$ cat src/rtl/apb_master_pkg.sv
// Shared definitions for the APB master sequencer.
// Contents: peripheral register offsets, the default CMD start value, the
// sequencer state encoding and a helper that maps a macro step to its offset.
package apb_master_pkg;

    localparam logic [5:0] OFF_CONFIG = 6'h00;
    localparam logic [5:0] OFF_TX     = 6'h04;
    localparam logic [5:0] OFF_CMD    = 6'h0C;

    localparam logic [7:0] CMD_START_DEFAULT = 8'h02;

    // Macro steps are numbered 0 (CONFIG), 1 (TX), 2 (CMD).
    localparam logic [1:0] STEP_LAST = 2'd2;

    typedef enum logic [2:0] {
        StIdle,
        StSetup,
        StAccess,
        StGap,
        StResp
    } state_e;

    function automatic logic [5:0] macro_offset(input logic [1:0] step);
        logic [5:0] off;
        case (step)
            2'd0:    off = OFF_CONFIG;
            2'd1:    off = OFF_TX;
            default: off = OFF_CMD;
        endcase
        return off;
    endfunction

endpackage

$ cat src/rtl/apb_wait_timer.sv
// ACCESS-phase wait timer.
// Counts cycles in which the slave holds PREADY low and flags the cycle that
// would be the TIMEOUT_CYCLES-th such cycle, so the master can abort on that edge.
// Ports:
//   clk_i      clock
//   rst_i      synchronous active-high reset
//   clear_i    restart the count (asserted during SETUP)
//   en_i       count this cycle (ACCESS with PREADY low)
//   expired_o  this wait cycle exhausts the budget; constant 0 when TIMEOUT_CYCLES is 0
module apb_wait_timer #(
    parameter int unsigned TIMEOUT_CYCLES = 16
) (
    input  logic clk_i,
    input  logic rst_i,
    input  logic clear_i,
    input  logic en_i,
    output logic expired_o
);

    if (TIMEOUT_CYCLES == 0) begin : g_disabled
        assign expired_o = 1'b0;
    end else begin : g_enabled
        localparam int unsigned CntW = $clog2(TIMEOUT_CYCLES + 1);

        logic [CntW-1:0] count_q;

        always_ff @(posedge clk_i) begin
            if (rst_i || clear_i) begin
                count_q <= '0;
            end else if (en_i) begin
                count_q <= count_q + CntW'(1);
            end
        end

        // Fires on the wait cycle whose count would reach TIMEOUT_CYCLES.
        assign expired_o = en_i && (count_q == CntW'(TIMEOUT_CYCLES - 1));
    end

endmodule

$ cat src/rtl/apb_master_seq.sv
// APB initiator for the SPI/RF peripheral.
// Runs single register reads/writes from the REQ port, or a three-write
// byte-transfer macro (CONFIG, TX, CMD=start) from the XFER port. The macro
// wins when both are offered. All bus and response outputs are registered.
// Ports:
//   i_PCLK, i_PRESET                 clock, synchronous active-high reset
//   i_BASE_ADDR                      peripheral base, becomes PADDR[15:6]
//   i_REQ_*                          single transaction request
//   i_XFER_*                         byte-transfer macro request
//   o_REQ_READY                      either request accepted this cycle
//   o_RSP_VALID/RDATA/ERR            one-cycle completion with read data / timeout flag
//   o_BUSY                           sequencer not idle
//   o_PSEL0 .. o_PWDATA, i_PREADY,
//   i_PRDATA                         APB master signals
module apb_master_seq
    import apb_master_pkg::*;
#(
    parameter int unsigned TIMEOUT_CYCLES = 16,
    parameter logic [7:0]  CMD_START      = CMD_START_DEFAULT
) (
    input  logic        i_PCLK,
    input  logic        i_PRESET,
    input  logic [9:0]  i_BASE_ADDR,
    input  logic        i_REQ_VALID,
    input  logic        i_REQ_WRITE,
    input  logic [5:0]  i_REQ_OFFSET,
    input  logic [7:0]  i_REQ_WDATA,
    input  logic        i_XFER_VALID,
    input  logic [7:0]  i_XFER_CFG,
    input  logic [7:0]  i_XFER_DATA,
    output logic        o_REQ_READY,
    output logic        o_RSP_VALID,
    output logic [7:0]  o_RSP_RDATA,
    output logic        o_RSP_ERR,
    output logic        o_BUSY,
    output logic        o_PSEL0,
    output logic        o_PENABLE,
    output logic        o_PWRITE,
    output logic [15:0] o_PADDR,
    output logic [7:0]  o_PWDATA,
    input  logic        i_PREADY,
    input  logic [7:0]  i_PRDATA
);

    state_e      state_q;
    logic [1:0]  step_q;
    logic        macro_q;
    logic [9:0]  base_q;
    logic [7:0]  data_q;

    logic        psel_q;
    logic        penable_q;
    logic        pwrite_q;
    logic [15:0] paddr_q;
    logic [7:0]  pwdata_q;
    logic        rsp_valid_q;
    logic [7:0]  rsp_rdata_q;
    logic        rsp_err_q;
    logic        busy_q;

    logic timer_clear;
    logic timer_en;
    logic timer_expired;

    assign timer_clear = (state_q == StSetup);
    assign timer_en    = (state_q == StAccess) && !i_PREADY;

    apb_wait_timer #(
        .TIMEOUT_CYCLES(TIMEOUT_CYCLES)
    ) u_wait_timer (
        .clk_i    (i_PCLK),
        .rst_i    (i_PRESET),
        .clear_i  (timer_clear),
        .en_i     (timer_en),
        .expired_o(timer_expired)
    );

    always_ff @(posedge i_PCLK) begin
        if (i_PRESET) begin
            state_q     <= StIdle;
            step_q      <= '0;
            macro_q     <= 1'b0;
            base_q      <= '0;
            data_q      <= '0;
            psel_q      <= 1'b0;
            penable_q   <= 1'b0;
            pwrite_q    <= 1'b0;
            paddr_q     <= '0;
            pwdata_q    <= '0;
            rsp_valid_q <= 1'b0;
            rsp_rdata_q <= '0;
            rsp_err_q   <= 1'b0;
            busy_q      <= 1'b0;
        end else begin
            rsp_valid_q <= 1'b0;
            unique case (state_q)
                StIdle: begin
                    // The first SETUP is launched straight from the request inputs.
                    if (i_XFER_VALID) begin
                        macro_q  <= 1'b1;
                        step_q   <= 2'd0;
                        base_q   <= i_BASE_ADDR;
                        data_q   <= i_XFER_DATA;
                        psel_q   <= 1'b1;
                        pwrite_q <= 1'b1;
                        paddr_q  <= {i_BASE_ADDR, OFF_CONFIG};
                        pwdata_q <= i_XFER_CFG;
                        busy_q   <= 1'b1;
                        state_q  <= StSetup;
                    end else if (i_REQ_VALID) begin
                        macro_q  <= 1'b0;
                        step_q   <= 2'd0;
                        base_q   <= i_BASE_ADDR;
                        psel_q   <= 1'b1;
                        pwrite_q <= i_REQ_WRITE;
                        paddr_q  <= {i_BASE_ADDR, i_REQ_OFFSET};
                        pwdata_q <= i_REQ_WDATA;
                        busy_q   <= 1'b1;
                        state_q  <= StSetup;
                    end
                end
                StSetup: begin
                    penable_q <= 1'b1;
                    state_q   <= StAccess;
                end
                StAccess: begin
                    if (i_PREADY) begin
                        psel_q    <= 1'b0;
                        penable_q <= 1'b0;
                        pwrite_q  <= 1'b0;
                        if (macro_q && (step_q != STEP_LAST)) begin
                            step_q  <= step_q + 2'd1;
                            state_q <= StGap;
                        end else begin
                            rsp_valid_q <= 1'b1;
                            rsp_err_q   <= 1'b0;
                            // pwrite_q still holds the direction of the finishing transfer.
                            rsp_rdata_q <= (!macro_q && !pwrite_q) ? i_PRDATA : 8'h00;
                            state_q     <= StResp;
                        end
                    end else if (timer_expired) begin
                        // Abort: any remaining macro steps are dropped.
                        psel_q      <= 1'b0;
                        penable_q   <= 1'b0;
                        pwrite_q    <= 1'b0;
                        rsp_valid_q <= 1'b1;
                        rsp_err_q   <= 1'b1;
                        rsp_rdata_q <= 8'h00;
                        state_q     <= StResp;
                    end
                end
                StGap: begin
                    psel_q   <= 1'b1;
                    pwrite_q <= 1'b1;
                    paddr_q  <= {base_q, macro_offset(step_q)};
                    pwdata_q <= (step_q == 2'd1) ? data_q : CMD_START;
                    state_q  <= StSetup;
                end
                StResp: begin
                    rsp_err_q   <= 1'b0;
                    rsp_rdata_q <= 8'h00;
                    busy_q      <= 1'b0;
                    state_q     <= StIdle;
                end
                default: begin
                    state_q <= StIdle;
                end
            endcase
        end
    end

    // READY is a decode of the registered state, forced low while reset is held.
    assign o_REQ_READY = (state_q == StIdle) && !i_PRESET;
    assign o_RSP_VALID = rsp_valid_q;
    assign o_RSP_RDATA = rsp_rdata_q;
    assign o_RSP_ERR   = rsp_err_q;
    assign o_BUSY      = busy_q;
    assign o_PSEL0     = psel_q;
    assign o_PENABLE   = penable_q;
    assign o_PWRITE    = pwrite_q;
    assign o_PADDR     = paddr_q;
    assign o_PWDATA    = pwdata_q;

endmodule
$ cat config.mk
export PLATFORM = ihp-sg13g2
export DESIGN_NAME = apb_master_seq
export DESIGN_NICKNAME = d
export VERILOG_FILES = /design/src/rtl/apb_master_pkg.sv /design/src/rtl/apb_wait_timer.sv /design/src/rtl/apb_master_seq.sv
export SDC_FILE = /design/constraint.sdc
export NUM_CORES = 1
export LEC_CHECK = 0
export BUFFER_PORTS_ARGS = -buffer_cell sg13g2_buf_2
export CAP_MARGIN = 10
export CORE_ASPECT_RATIO = 0.5
export CORE_UTILIZATION = 40
export CTS_CLUSTER_DIAMETER = 50
export DETAILED_ROUTE_END_ITERATION = 12
export PLACE_DENSITY_LB_ADDON = 0.25
export RECOVER_POWER = 25
export SKIP_LAST_GASP = 1
export SLEW_MARGIN = 20
export SYNTH_ARGS = -nofsm -noshare
export SYNTH_HDL_FRONTEND = slang
export SYNTH_HIERARCHICAL = 1
export SYNTH_SLANG_ARGS = --single-unit
$ cat constraint.sdc
create_clock -name i_PCLK -period 1.6 [get_ports i_PCLK]
set_clock_uncertainty 0.05 [all_clocks]
set_input_delay 0.16 -clock i_PCLK [delete_from_list [all_inputs] [get_ports i_PCLK]]
set_output_delay 0.16 -clock i_PCLK [all_outputs]
set_load 0.02 [all_outputs]
-- After elaboration in Yosys (flattened, before gate mapping)
Cells that the tools add are included.
- bits in registers: 67
- latch bits: 0
- memory bits (writable): 0
- bits in read-only memories: 0
- input port bits: 54
- output and inout bits: 39
- logic and storage cells: 104
- memories: 0
- $add $sub $neg: 2
- multiply operators: 0
- divide/modulo/power cells: 0
- magnitude comparators: 0
- eq/ne operators: 12
- shift operators: 0
- multiplexer cells: 45
- bitwise gates (word level): 1
- reductions and logical operators: 29
- operators with widths (operator ; count):
    8-bit two-way mux ; 7
    16-bit two-way mux ; 2
    16-bit case mux with 2 select lines ; 1
    8-bit case mux with 2 select lines ; 2
    10-bit two-way mux ; 2
    3-bit two-way mux ; 5
    1-bit two-way mux ; 14
    3-bit case mux with 4 select lines ; 1
    2-bit AND reduction ; 6
    2-bit nonzero test ; 6
    3-bit != test (second input constant) ; 3
    2-bit two-way mux ; 4
    4-bit case mux with 2 select lines ; 1
    3-bit by 2-bit equality test with 1-bit output (second input constant) ; 2
    1-bit case mux with 2 select lines ; 3
    1-bit case mux with 3 select lines ; 2
    3-bit AND reduction ; 2
    5-bit by 1-bit adder with 5-bit output (second input constant) ; 1
    5-bit by 4-bit equality test with 1-bit output (second input constant) ; 1
    1-bit logical AND ; 5
    1-bit zero test ; 4
    2-bit != test (second input constant) ; 2
    2-bit case mux with 2 select lines ; 1
    4-bit AND reduction ; 1
    11 further kinds ; 11

-- Logic depth before layout (Yosys ltp)
Gate-level depths: netlist of run 1.
- word-level depth: 6
- depth in mapped cells: 11
- depth with buffers taken out: 9

-- By module
Netlist of run 1, hierarchy kept.
- modules (own cells, without submodules) (module ; times used ; cells an instance ; area each (µm²)):
    apb_master_seq ; 1 ; 339 ; 5856.8
    apb_wait_timer ; 1 ; 23 ; 417.3

-- Least setup slack after synthesis of run 1
Ideal clock, no wire load.
- kind: reg2reg
- start point: register state_q[0]
- end point: register rsp_rdata_q[2] (netlist: o_RSP_RDATA[2])
- setup time: 118 ps
- arrival: 1595 ps
- slack: -162 ps
- stages on the path, launching flop included: 12
- clock period less this slack: 1762 ps
- path through: dfrbpq_1 > buf_8 > buf_1 > nor3_1 > nand4_1 > or3_1 > inv_1 > or2_1 > nand3_1 > or2_1 > buf_4 > mux2_1
- word-level cells in the longest chain between the ends: 5
- ends and longest elaborated chain (what ; RTL line ; text):
    start, declared ; apb_master_seq.sv:45 ; state_e state_q;
    start signal, assigned ; apb_master_seq.sv:80 ; state_q <= StIdle;
    start signal, assigned ; apb_master_seq.sv:109 ; state_q <= StSetup;
    start signal, assigned ; apb_master_seq.sv:119 ; state_q <= StSetup;
    3-bit by 2-bit equality test with 1-bit output ; apb_master_seq.sv:66 ; assign timer_en = (state_q == StAccess) && !i_PREADY;
    1-bit logical AND ; apb_master_seq.sv:66 ;
    via timer_en ; apb_master_seq.sv:62 ; logic timer_en;
    1-bit logical AND ; apb_wait_timer.sv:36 ; assign expired_o = en_i && (count_q == CntW'(TIMEOUT_CYCLES - 1));
    via timer_expired ; apb_master_seq.sv:63 ; logic timer_expired;
    3-bit != test (no line) ; - ;
    3-bit AND reduction (no line) ; - ;
    end signal, assigned ; apb_master_seq.sv:138 ; rsp_rdata_q <= (!macro_q && !pwrite_q) ? i_PRDATA : 8'h00;
    end, declared ; apb_master_seq.sv:57 ; logic [7:0] rsp_rdata_q;
The timed path passes the listed nets, and every way through them passes these cells.
A chain may end at the register's enable or synchronous reset.

-- Final worst setup path of run 1
- start point: register state_q[2]
- end point: register u_wait_timer.g_enabled.count_q[4]
- word-level cells in the longest chain between the ends: 2
- ends and longest elaborated chain (what ; RTL line ; text):
    3-bit by 2-bit equality test with 1-bit output ; apb_master_seq.sv:66 ;
    1-bit logical AND ; apb_master_seq.sv:66 ;
    via timer_en ; apb_master_seq.sv:62 ;
    end signal, assigned ; apb_wait_timer.sv:31 ; count_q <= count_q + CntW'(1);
    end, declared ; apb_wait_timer.sv:25 ; logic [CntW-1:0] count_q;
The timed path passes the listed nets, and every way through them passes these cells.

==> impl_summary.md, run 1 <==
Flow run
The count of max-cap constraint violations is 0.

Worst setup path
Data on the critical path arrives at its endpoint at 1.67 ns. The maximum cell stage delay along the critical path is 0.19 ns. In this run the worst setup path begins at state_q[2]. The worst register-to-register path begins at state_q[2]. The worst setup path is of the flip-flop to flip-flop kind. The largest fanout on the critical path is 2. The master of the slowest instance on the critical path is sg13g2_or3_1. By instance count, the cell type seen most on the critical path is sg13g2_buf_1. At the worst endpoint, the required time is 1.71 ns. Traced cell by cell, the critical path runs through nand2b_1 > nor3_2 > nand4_1 > or3_1 > buf_1 > buf_1 > buf_1 > buf_1 > buf_1 > buf_1 > buf_1 > buf_1 > buf_1 > a21oi_1. The worst reg-to-reg path cell count is 14. The kind of end point of the critical path is a flip-flop. The startpoint type of the worst setup path is a flip-flop.

Hold path
The origin of the worst min-delay path is i_PREADY. The worst hold path belongs to the class primary input to flip-flop. The worst hold path was traced through 3 stages.

Place
The instance count after placement with tap cells included is 535. Timing analysis after detailed placement gives a worst setup slack of 0.0541 ns. The congestion estimate from routability-driven global placement came to 0.511. Detailed placement ended at an HPWL of 10.5 mm.

The count of port buffers added during placement is 92. The standard cell area after detailed placement is 7690 µm².

Drt
For this block, the routed nets add up to 13.6 mm of wire. In the routed design, unresolved DRC markers number 0. The DRC violation total after the first TritonRoute iteration is 167.

The first detailed-routing pass ran for 4 iterations. The routed length on Metal3 is 6.23 mm. The via count normalized by instance count is 5.18. The highest metal layer carrying signal wires in the routed design is Metal4.

The detailed router placed 3,108 vias in this run. In the final routing, the length of wire on Metal2 measures 7.20 mm. The wire length per cell after detailed routing is 22.7 µm. The Metal4 routed wirelength is 216 µm.

The detail route stage leaves a number of antenna-violating nets equal to 0.

Clock network
TritonCTS built the clock tree. The H-tree was split into 4 levels. Clock tree synthesis selected as its root buffer the cell sg13g2_buf_8. The number of buffers inserted during clock tree synthesis is 17. Clock latency on the worst-skew pair, taken at its later pin, is 0.30 ns.

The register clock-pin slew on the reported worst setup and hold paths is 0.03 ns. The clock drives 67 sinks. The maximum root-to-sink buffer count is 2.

Floorplan
The die is 212 µm wide. The number of rows created at floorplan is 23. The initial core utilization is 0.409. The die span in y is 124 µm. The total I/O pin count is 93. The core area is 15,400 µm². The well tap count is 0.

The floorplan step defined a die boundary enclosing 26,200 µm².

Timing
The max-fanout violation count is 1. In this run the tightest slew margin relative to its limit is 0.891. The final-report hold violation count is 0. The minimum clock period after layout is 1.56 ns. The fraction of the cycle the final worst path needs is 0.973. Based on the critical path, the design can be clocked at up to 0.642 GHz. After layout, the worst setup slack is 0.0430 ns. Setup repair after global routing could not meet its margin everywhere. At the pin with the least slew margin, the transition time is 0.274 ns. The number of endpoints failing setup at the final stage is 0.

The worst-case hold slack is 0.0721 ns. The max-slew violation total from the final report was 0. In the final timing run, aggregate negative setup slack is 0 ns.

GRT
In the global route stage, overall resource usage came out at 0.0706. Summed over all layers, the global routing overflow is 0. The first global-routing pass estimated 20.9 mm of wire. The largest net degree at the start of global routing is 17. The number of global-route vias before repair is 3,251.

The initial antenna violation count was 0.

Pwr
In this run the power density over the cells is 591 nW/µm². The overall power is 5.26 mW. The static leakage power is 459 nW. IR analysis of the VDD net gives a maximum drop of 29.9 mV.

Final layout
The utilization after layout is 0.580. The post-layout net count is 643. After routing the design area is 8910 µm². The synthesis-to-finish area growth is 42.0%. In the final layout, the share of cells above drive strength 1 is 0.173. The number of cells in the finished layout apart from fillers is 600. The count of antenna diodes in the layout is 0.

Synth
The cell count after synthesis came out at 362. The share of the Yosys chip area taken by registers is 0.523. During synthesis, Yosys emitted a total of 4 warnings. In this run, synthesis produced a sequential element count of 67. The commonest register cell after synthesis is sg13g2_dfrbpq_1. By count the netlist is led by sg13g2_dfrbpq_1, sg13g2_a21oi_1, sg13g2_nor3_1. The netlist uses 34 different library cells.

Summed over all instances, the cell type with the most area after synthesis is sg13g2_dfrbpq_1. The share of synthesized area in the top cell type comes to 0.523. The mean cell area of the mapped netlist is 17.3 µm².

Yosys instantiated no cell more often than sg13g2_dfrbpq_1. Ranked by total cell area, the synthesized netlist is headed by sg13g2_dfrbpq_1, sg13g2_a21oi_1, sg13g2_mux2_1. The netlist area before placement is 6270 µm².

Outcome
The run finished, with violations left. The checks that failed: max-fanout violations.
-- cell families after synthesis --
| group | after synthesis | share of synthesized area |
|---|---|---|
| xor gates and xnor gates | 4 | 0.00925 |
| AOI/OAI and AO/OA | 86 | 0.135 |
| muxes | 23 | 0.0665 |
| DFF | 67 | 0.523 |
| buffers and inverters | 40 | 0.0492 |
| other | 2 | 0.00231 |
| and+or+nand+nor | 140 | 0.214 |
-- worst max-delay path, delay by kind of cell, from the launching register on --
| kind | cells | cell delay [ns] |
|---|---|---|
| flip-flops | 1 | 0.18 |
| AO/OA/AOI/OAI | 1 | 0.07 |
| AND/OR/NAND/NOR | 4 | 0.54 |
| buffers and inverters | 9 | 0.59 |
-- flip-flops by register name, summed over array words and instances (netlist names) --
signal / count
o_RSP_RDATA: 8
o_PADDR: 16
base_q: 10
o_PSEL0: 1
data_q: 8
state_q: 3
u_wait_timer/g_enabled.count_q: 5
o_PWRITE: 1
o_RSP_VALID: 1
o_RSP_ERR: 1
step_q: 2
o_PENABLE: 1
macro_q: 1
o_PWDATA: 8
o_BUSY: 1
-- power breakdown --
part           internal (mW)  switching (mW)
registers               2.45          0.0483
clock network           1.52           0.628
logic                  0.280           0.339
total                   4.25            1.02
-- final timing paths --
path / slack, ns / end
min reg2reg: 0.24 / o_PADDR[9]
min: 0.07 / o_RSP_ERR
max: 0.04 / u_wait_timer/g_enabled.count_q[4]
max reg2reg: 0.04 / u_wait_timer/g_enabled.count_q[4]
-- per-layer routing --
layer	GRT usage	up-vias
Metal1	-	1731
Metal4	0	0
Metal5	0	-
Metal2	0.171	1339
Metal3	0.117	38
-- cells in the final DEF, fill, tap and decap left out --
cell type and n:
sg13g2_a21o_1 2, sg13g2_a21oi_1 48, sg13g2_a21oi_2 2, sg13g2_a221oi_1 9, sg13g2_a22oi_1 1, sg13g2_and2_1 7
sg13g2_and3_1 3, sg13g2_buf_1 75, sg13g2_buf_16 16, sg13g2_buf_2 73, sg13g2_buf_8 2, sg13g2_dfrbpq_1 64
sg13g2_dfrbpq_2 3, sg13g2_dlygate4sd3_1 20, sg13g2_inv_1 26, sg13g2_inv_2 1, sg13g2_mux2_1 23, sg13g2_nand2_1 24
sg13g2_nand2b_1 2, sg13g2_nand3_1 5, sg13g2_nand3b_1 9, sg13g2_nand4_1 5, sg13g2_nor2_1 15, sg13g2_nor2_2 1
sg13g2_nor2b_1 20, sg13g2_nor2b_2 1, sg13g2_nor3_1 26, sg13g2_nor3_2 2, sg13g2_nor4_1 1, sg13g2_nor4_2 2
sg13g2_o21ai_1 24, sg13g2_or2_1 6, sg13g2_or2_2 1, sg13g2_or3_1 1, sg13g2_or4_1 9, sg13g2_tiehi 67
sg13g2_xnor2_1 2, sg13g2_xor2_1 2
-- final cells by class --
| class | instances | area (µm²) |
|---|---|---|
| Clock buffer | 17 | 749 |
| Timing Repair Buffer | 169 | 1560 |
| Multi-Input combinational cell | 253 | 2680 |
| Fill cell | 849 | 6450 |
| Inverter | 14 | 78.0 |
| Tie cell | 67 | 486 |
| Clock inverter | 13 | 70.8 |
| Sequential cell | 67 | 3290 |
-- repair_timing --
item	CTS	global route
gates resized for setup	0	3
setup buffers	0	15
setup endpoints to repair	0	11
hold buffers	19	1
endpoints found under the hold margin	19	1
Note: power is estimated with default switching activity, not from simulation.
==> run 2, diff against run 1 <==
CORE_MARGIN = 20   (was not set)
CORE_UTILIZATION = 30   (was 40)
==> impl_summary.md, run 2 (synthesis results as in run 1) <==
Worst setup path
The data required time of the worst path is 1.73 ns (was 1.71 ns). The largest fanout on the critical path is 6 (was 2). The worst reg-to-reg path cell count is 9 (was 14).

The reg-to-reg critical path endpoint is o_RSP_RDATA[7] (was u_wait_timer/g_enabled.count_q[4]). The start of the worst register-to-register path is state_q[2] (unchanged). The startpoint type of the worst setup path was a flip-flop (unchanged). The arrival time at the worst endpoint is 1.59 ns (was 1.67 ns). The category of the critical setup timing path is flip-flop to flip-flop (unchanged). The kind of end point of the critical path is a flip-flop (unchanged). The register-to-register setup slack is 0.14 ns (was 0.04 ns).

Place
The routability congestion estimate is 0.513 (was 0.511). The standard cell area after detailed placement came to 7670 µm² (was 7690 µm²). The post-place setup slack came to 0.0408 ns (was 0.0541 ns). The half-perimeter wire length after detailed placement is 11.0 mm (was 10.5 mm). The count of port buffers added during placement was 92 (unchanged).

Clock network
The maximum root-to-sink buffer count is 2 (unchanged). The register clock-pin slew on the reported worst setup and hold paths is 0.03 ns (about the same). The number of buffers inserted during clock tree synthesis is 17 (unchanged). The count of clock tree sinks is 67 (unchanged). The number of levels the H-tree was split into was 4 (unchanged). The clock root buffer is sg13g2_buf_8 (unchanged).

The clock network latency to the later pin of the worst-skew pair is 0.29 ns (was 0.30 ns). The CTS tree is done (unchanged).

Pwr
The worst voltage drop across the vdd grid is 5.35 mV (was 29.9 mV). The total power per unit cell area is 597 nW/µm² (was 591 nW/µm²). The static leakage power is 751 nW (was 459 nW).

Outcome
Run status: finished, violations left (unchanged). Violations in the final reports: max-fanout violations (unchanged).

Drt
The number of iterations in the first detailed-routing pass came to 4 (unchanged). The vias after detailed routing is 3,033 (was 3,108). The final routed wirelength across all metal layers is 13.8 mm (was 13.6 mm).

The number of nets still failing antenna checks after routing was 0 (unchanged). The DRC violation total after the first TritonRoute iteration is 163 (was 167). The post-detailed-route DRC marker count was 0 (unchanged). The Metal4 routed wirelength is 96 µm (was 216 µm).

The wire length per cell after detailed routing is 23.6 µm (was 22.7 µm). The via count normalized by instance count is 5.18 (about the same). The routed length on Metal3 is 5.71 mm (was 6.23 mm). The Metal2 wire length came to 8.02 mm (was 7.20 mm).

Timing
The setup slack of the critical path after layout is 0.135 ns (was 0.0430 ns). Setup repair after global routing missed its margin: no (was yes). The max-fanout violation count came to 1 (unchanged). The tightest slew margin relative to the limit was 0.863 (was 0.891). The worst-case hold slack was 0.0178 ns (was 0.0721 ns). The final-report hold violation count came to 0 (unchanged). The fmax is 0.683 GHz (was 0.642 GHz). The actual transition at the worst max-transition pin is 0.343 ns (was 0.274 ns). The number of endpoints failing setup at the final stage is 0 (unchanged).

The minimum clock period after layout is 1.46 ns (was 1.56 ns). The setup TNS after final layout is 0 ns (unchanged). The max-slew violation total from the final report was 0 (unchanged). The fraction of the cycle the final worst path needs is 0.915 (was 0.973).

Final layout
The count of antenna diodes in the layout was 0 (unchanged). The layout cell share with drive strength beyond 1 was 0.168 (was 0.173). The post-layout net count is 628 (was 643).

The leading cell type in the layout, fill and taps excluded is sg13g2_buf_2 (was sg13g2_buf_1). The number of fillers in the final layout is 1,254 (was 849). The synthesis-to-finish area growth is 39.6% (was 42.0%). Commonest non-fill, non-tap cells in the layout: sg13g2_buf_2, sg13g2_tiehi, sg13g2_buf_1 (was sg13g2_buf_1, sg13g2_buf_2, sg13g2_tiehi).

The finished layout cell area is 8760 µm² (was 8910 µm²). The number of flip-flops in the largest register is 16 (unchanged).

Hold path
The end point of the worst hold path is o_PADDR[0] (was o_RSP_ERR). The hold path depth was 3 (unchanged). The origin of the worst min-delay path is i_REQ_OFFSET[0] (was i_PREADY). The class of the most critical hold timing path was primary input to flip-flop (unchanged).

GRT
The number of global-route vias before repair was 3,330 (was 3,251). The initial antenna violation count is 0 (unchanged). The largest net degree at the start of global routing is 17 (unchanged). The overall routing resource usage is 0.0552 (was 0.0706). The total overflow reported by the global router was 0 (unchanged). The wire length of the first global-routing pass is 21.8 mm (was 20.9 mm).

Floorplan
The total I/O pin count is 93 (unchanged). The core area is 20,000 µm² (was 15,400 µm²). The well tap count is 0 (unchanged). The die span in y is 142 µm (was 124 µm). The initial core utilization is 0.313 (was 0.409).

The number of rows created at floorplan is 26 (was 23). The die outline area is 34,800 µm² (was 26,200 µm²). The die boundary width came to 245 µm (was 212 µm).

Flow run
The count of max-cap constraint violations came to 0 (unchanged).
run 2: changes by cell type in the layout (fill, tap and decap cells not counted):
cell                  before  now
sg13g2_buf_1              75   66
sg13g2_buf_2              73   69
sg13g2_buf_4               0    1
sg13g2_buf_8               2    1
sg13g2_dfrbpq_1           64   65
sg13g2_dfrbpq_2            3    2
sg13g2_dlygate4sd3_1      20   18
sg13g2_inv_1              26   27
sg13g2_inv_2               1    0
run 2: how the worst max path moves through the flow:
| stage | end | cells after the start | slack, ns | startpoint |
|---|---|---|---|---|
| 5_1_grt | o_RSP_RDATA[7] | 9 | 0.002 | state_q[2] |
| 2_1_floorplan | o_RSP_RDATA[2] | 10 | -0.02 | state_q[1] |
| 6_report | o_RSP_RDATA[7] | 9 | 0.14 | state_q[2] |
| 3_3_place_gp | o_RSP_RDATA[5] | 9 | 0.11 | state_q[2] |
| 4_1_cts | o_RSP_RDATA[1] | 9 | 0.02 | state_q[2] |
| 3_5_place_dp | o_RSP_RDATA[1] | 9 | 0.04 | i_PREADY |
run 2: through the flow:
stage | instances | power, mW | util
2_1_floorplan | 427 | 2.89 | -
3_3_place_gp | 534 | 3.11 | 0.382
3_5_place_dp | 534 | 3.11 | 0.382
4_1_cts | 582 | 5.30 | 0.438
5_1_grt | 585 | 5.42 | 0.437
6_report | 585 | 5.23 | 0.437
run 2: repair_timing:
item,in CTS,in global routing
hold endpoints to repair,18,0
setup buffers,0,3
hold buffers,18,0
endpoints found under the setup margin,0,11
resized for setup,0,1
run 2: per-layer routing:
metal   track usage  part of all wire  vias to the layer above
Metal1            -                 -                     1702
Metal2        0.142              0.58                     1300
Metal3       0.0856              0.41                       31
Metal4            0            0.0069                        0
Metal5            0                 0                        -
run 2: report_power, final:
part | internal [mW] | switching [mW] | total (mW)
clock | 1.52 | 0.615 | 2.13
sequential | 2.45 | 0.0489 | 2.50
combinational | 0.264 | 0.336 | 0.601
run 2: cell type report:
class | count | area (µm²) | share of cell area
flip-flops and latches | 67 | 3290 | 0.375
repair buffers | 154 | 1410 | 0.161
tie cells | 67 | 486 | 0.0555
inverters | 14 | 76.2 | 0.00870
multi-input cells | 253 | 2680 | 0.306
clock buffers | 17 | 749 | 0.0855
clock inverters | 13 | 70.8 | 0.00808
run 2: critical path, stage by stage (launching register included):
cell and delay, ns:
sg13g2_dfrbpq_1 0.17, sg13g2_nand2b_1 0.10, sg13g2_nor3_2 0.10, sg13g2_nand4_1 0.13, sg13g2_or3_1 0.19, sg13g2_inv_1 0.03
sg13g2_or2_1 0.08, sg13g2_nand3_1 0.13, sg13g2_or2_2 0.22, sg13g2_mux2_1 0.15
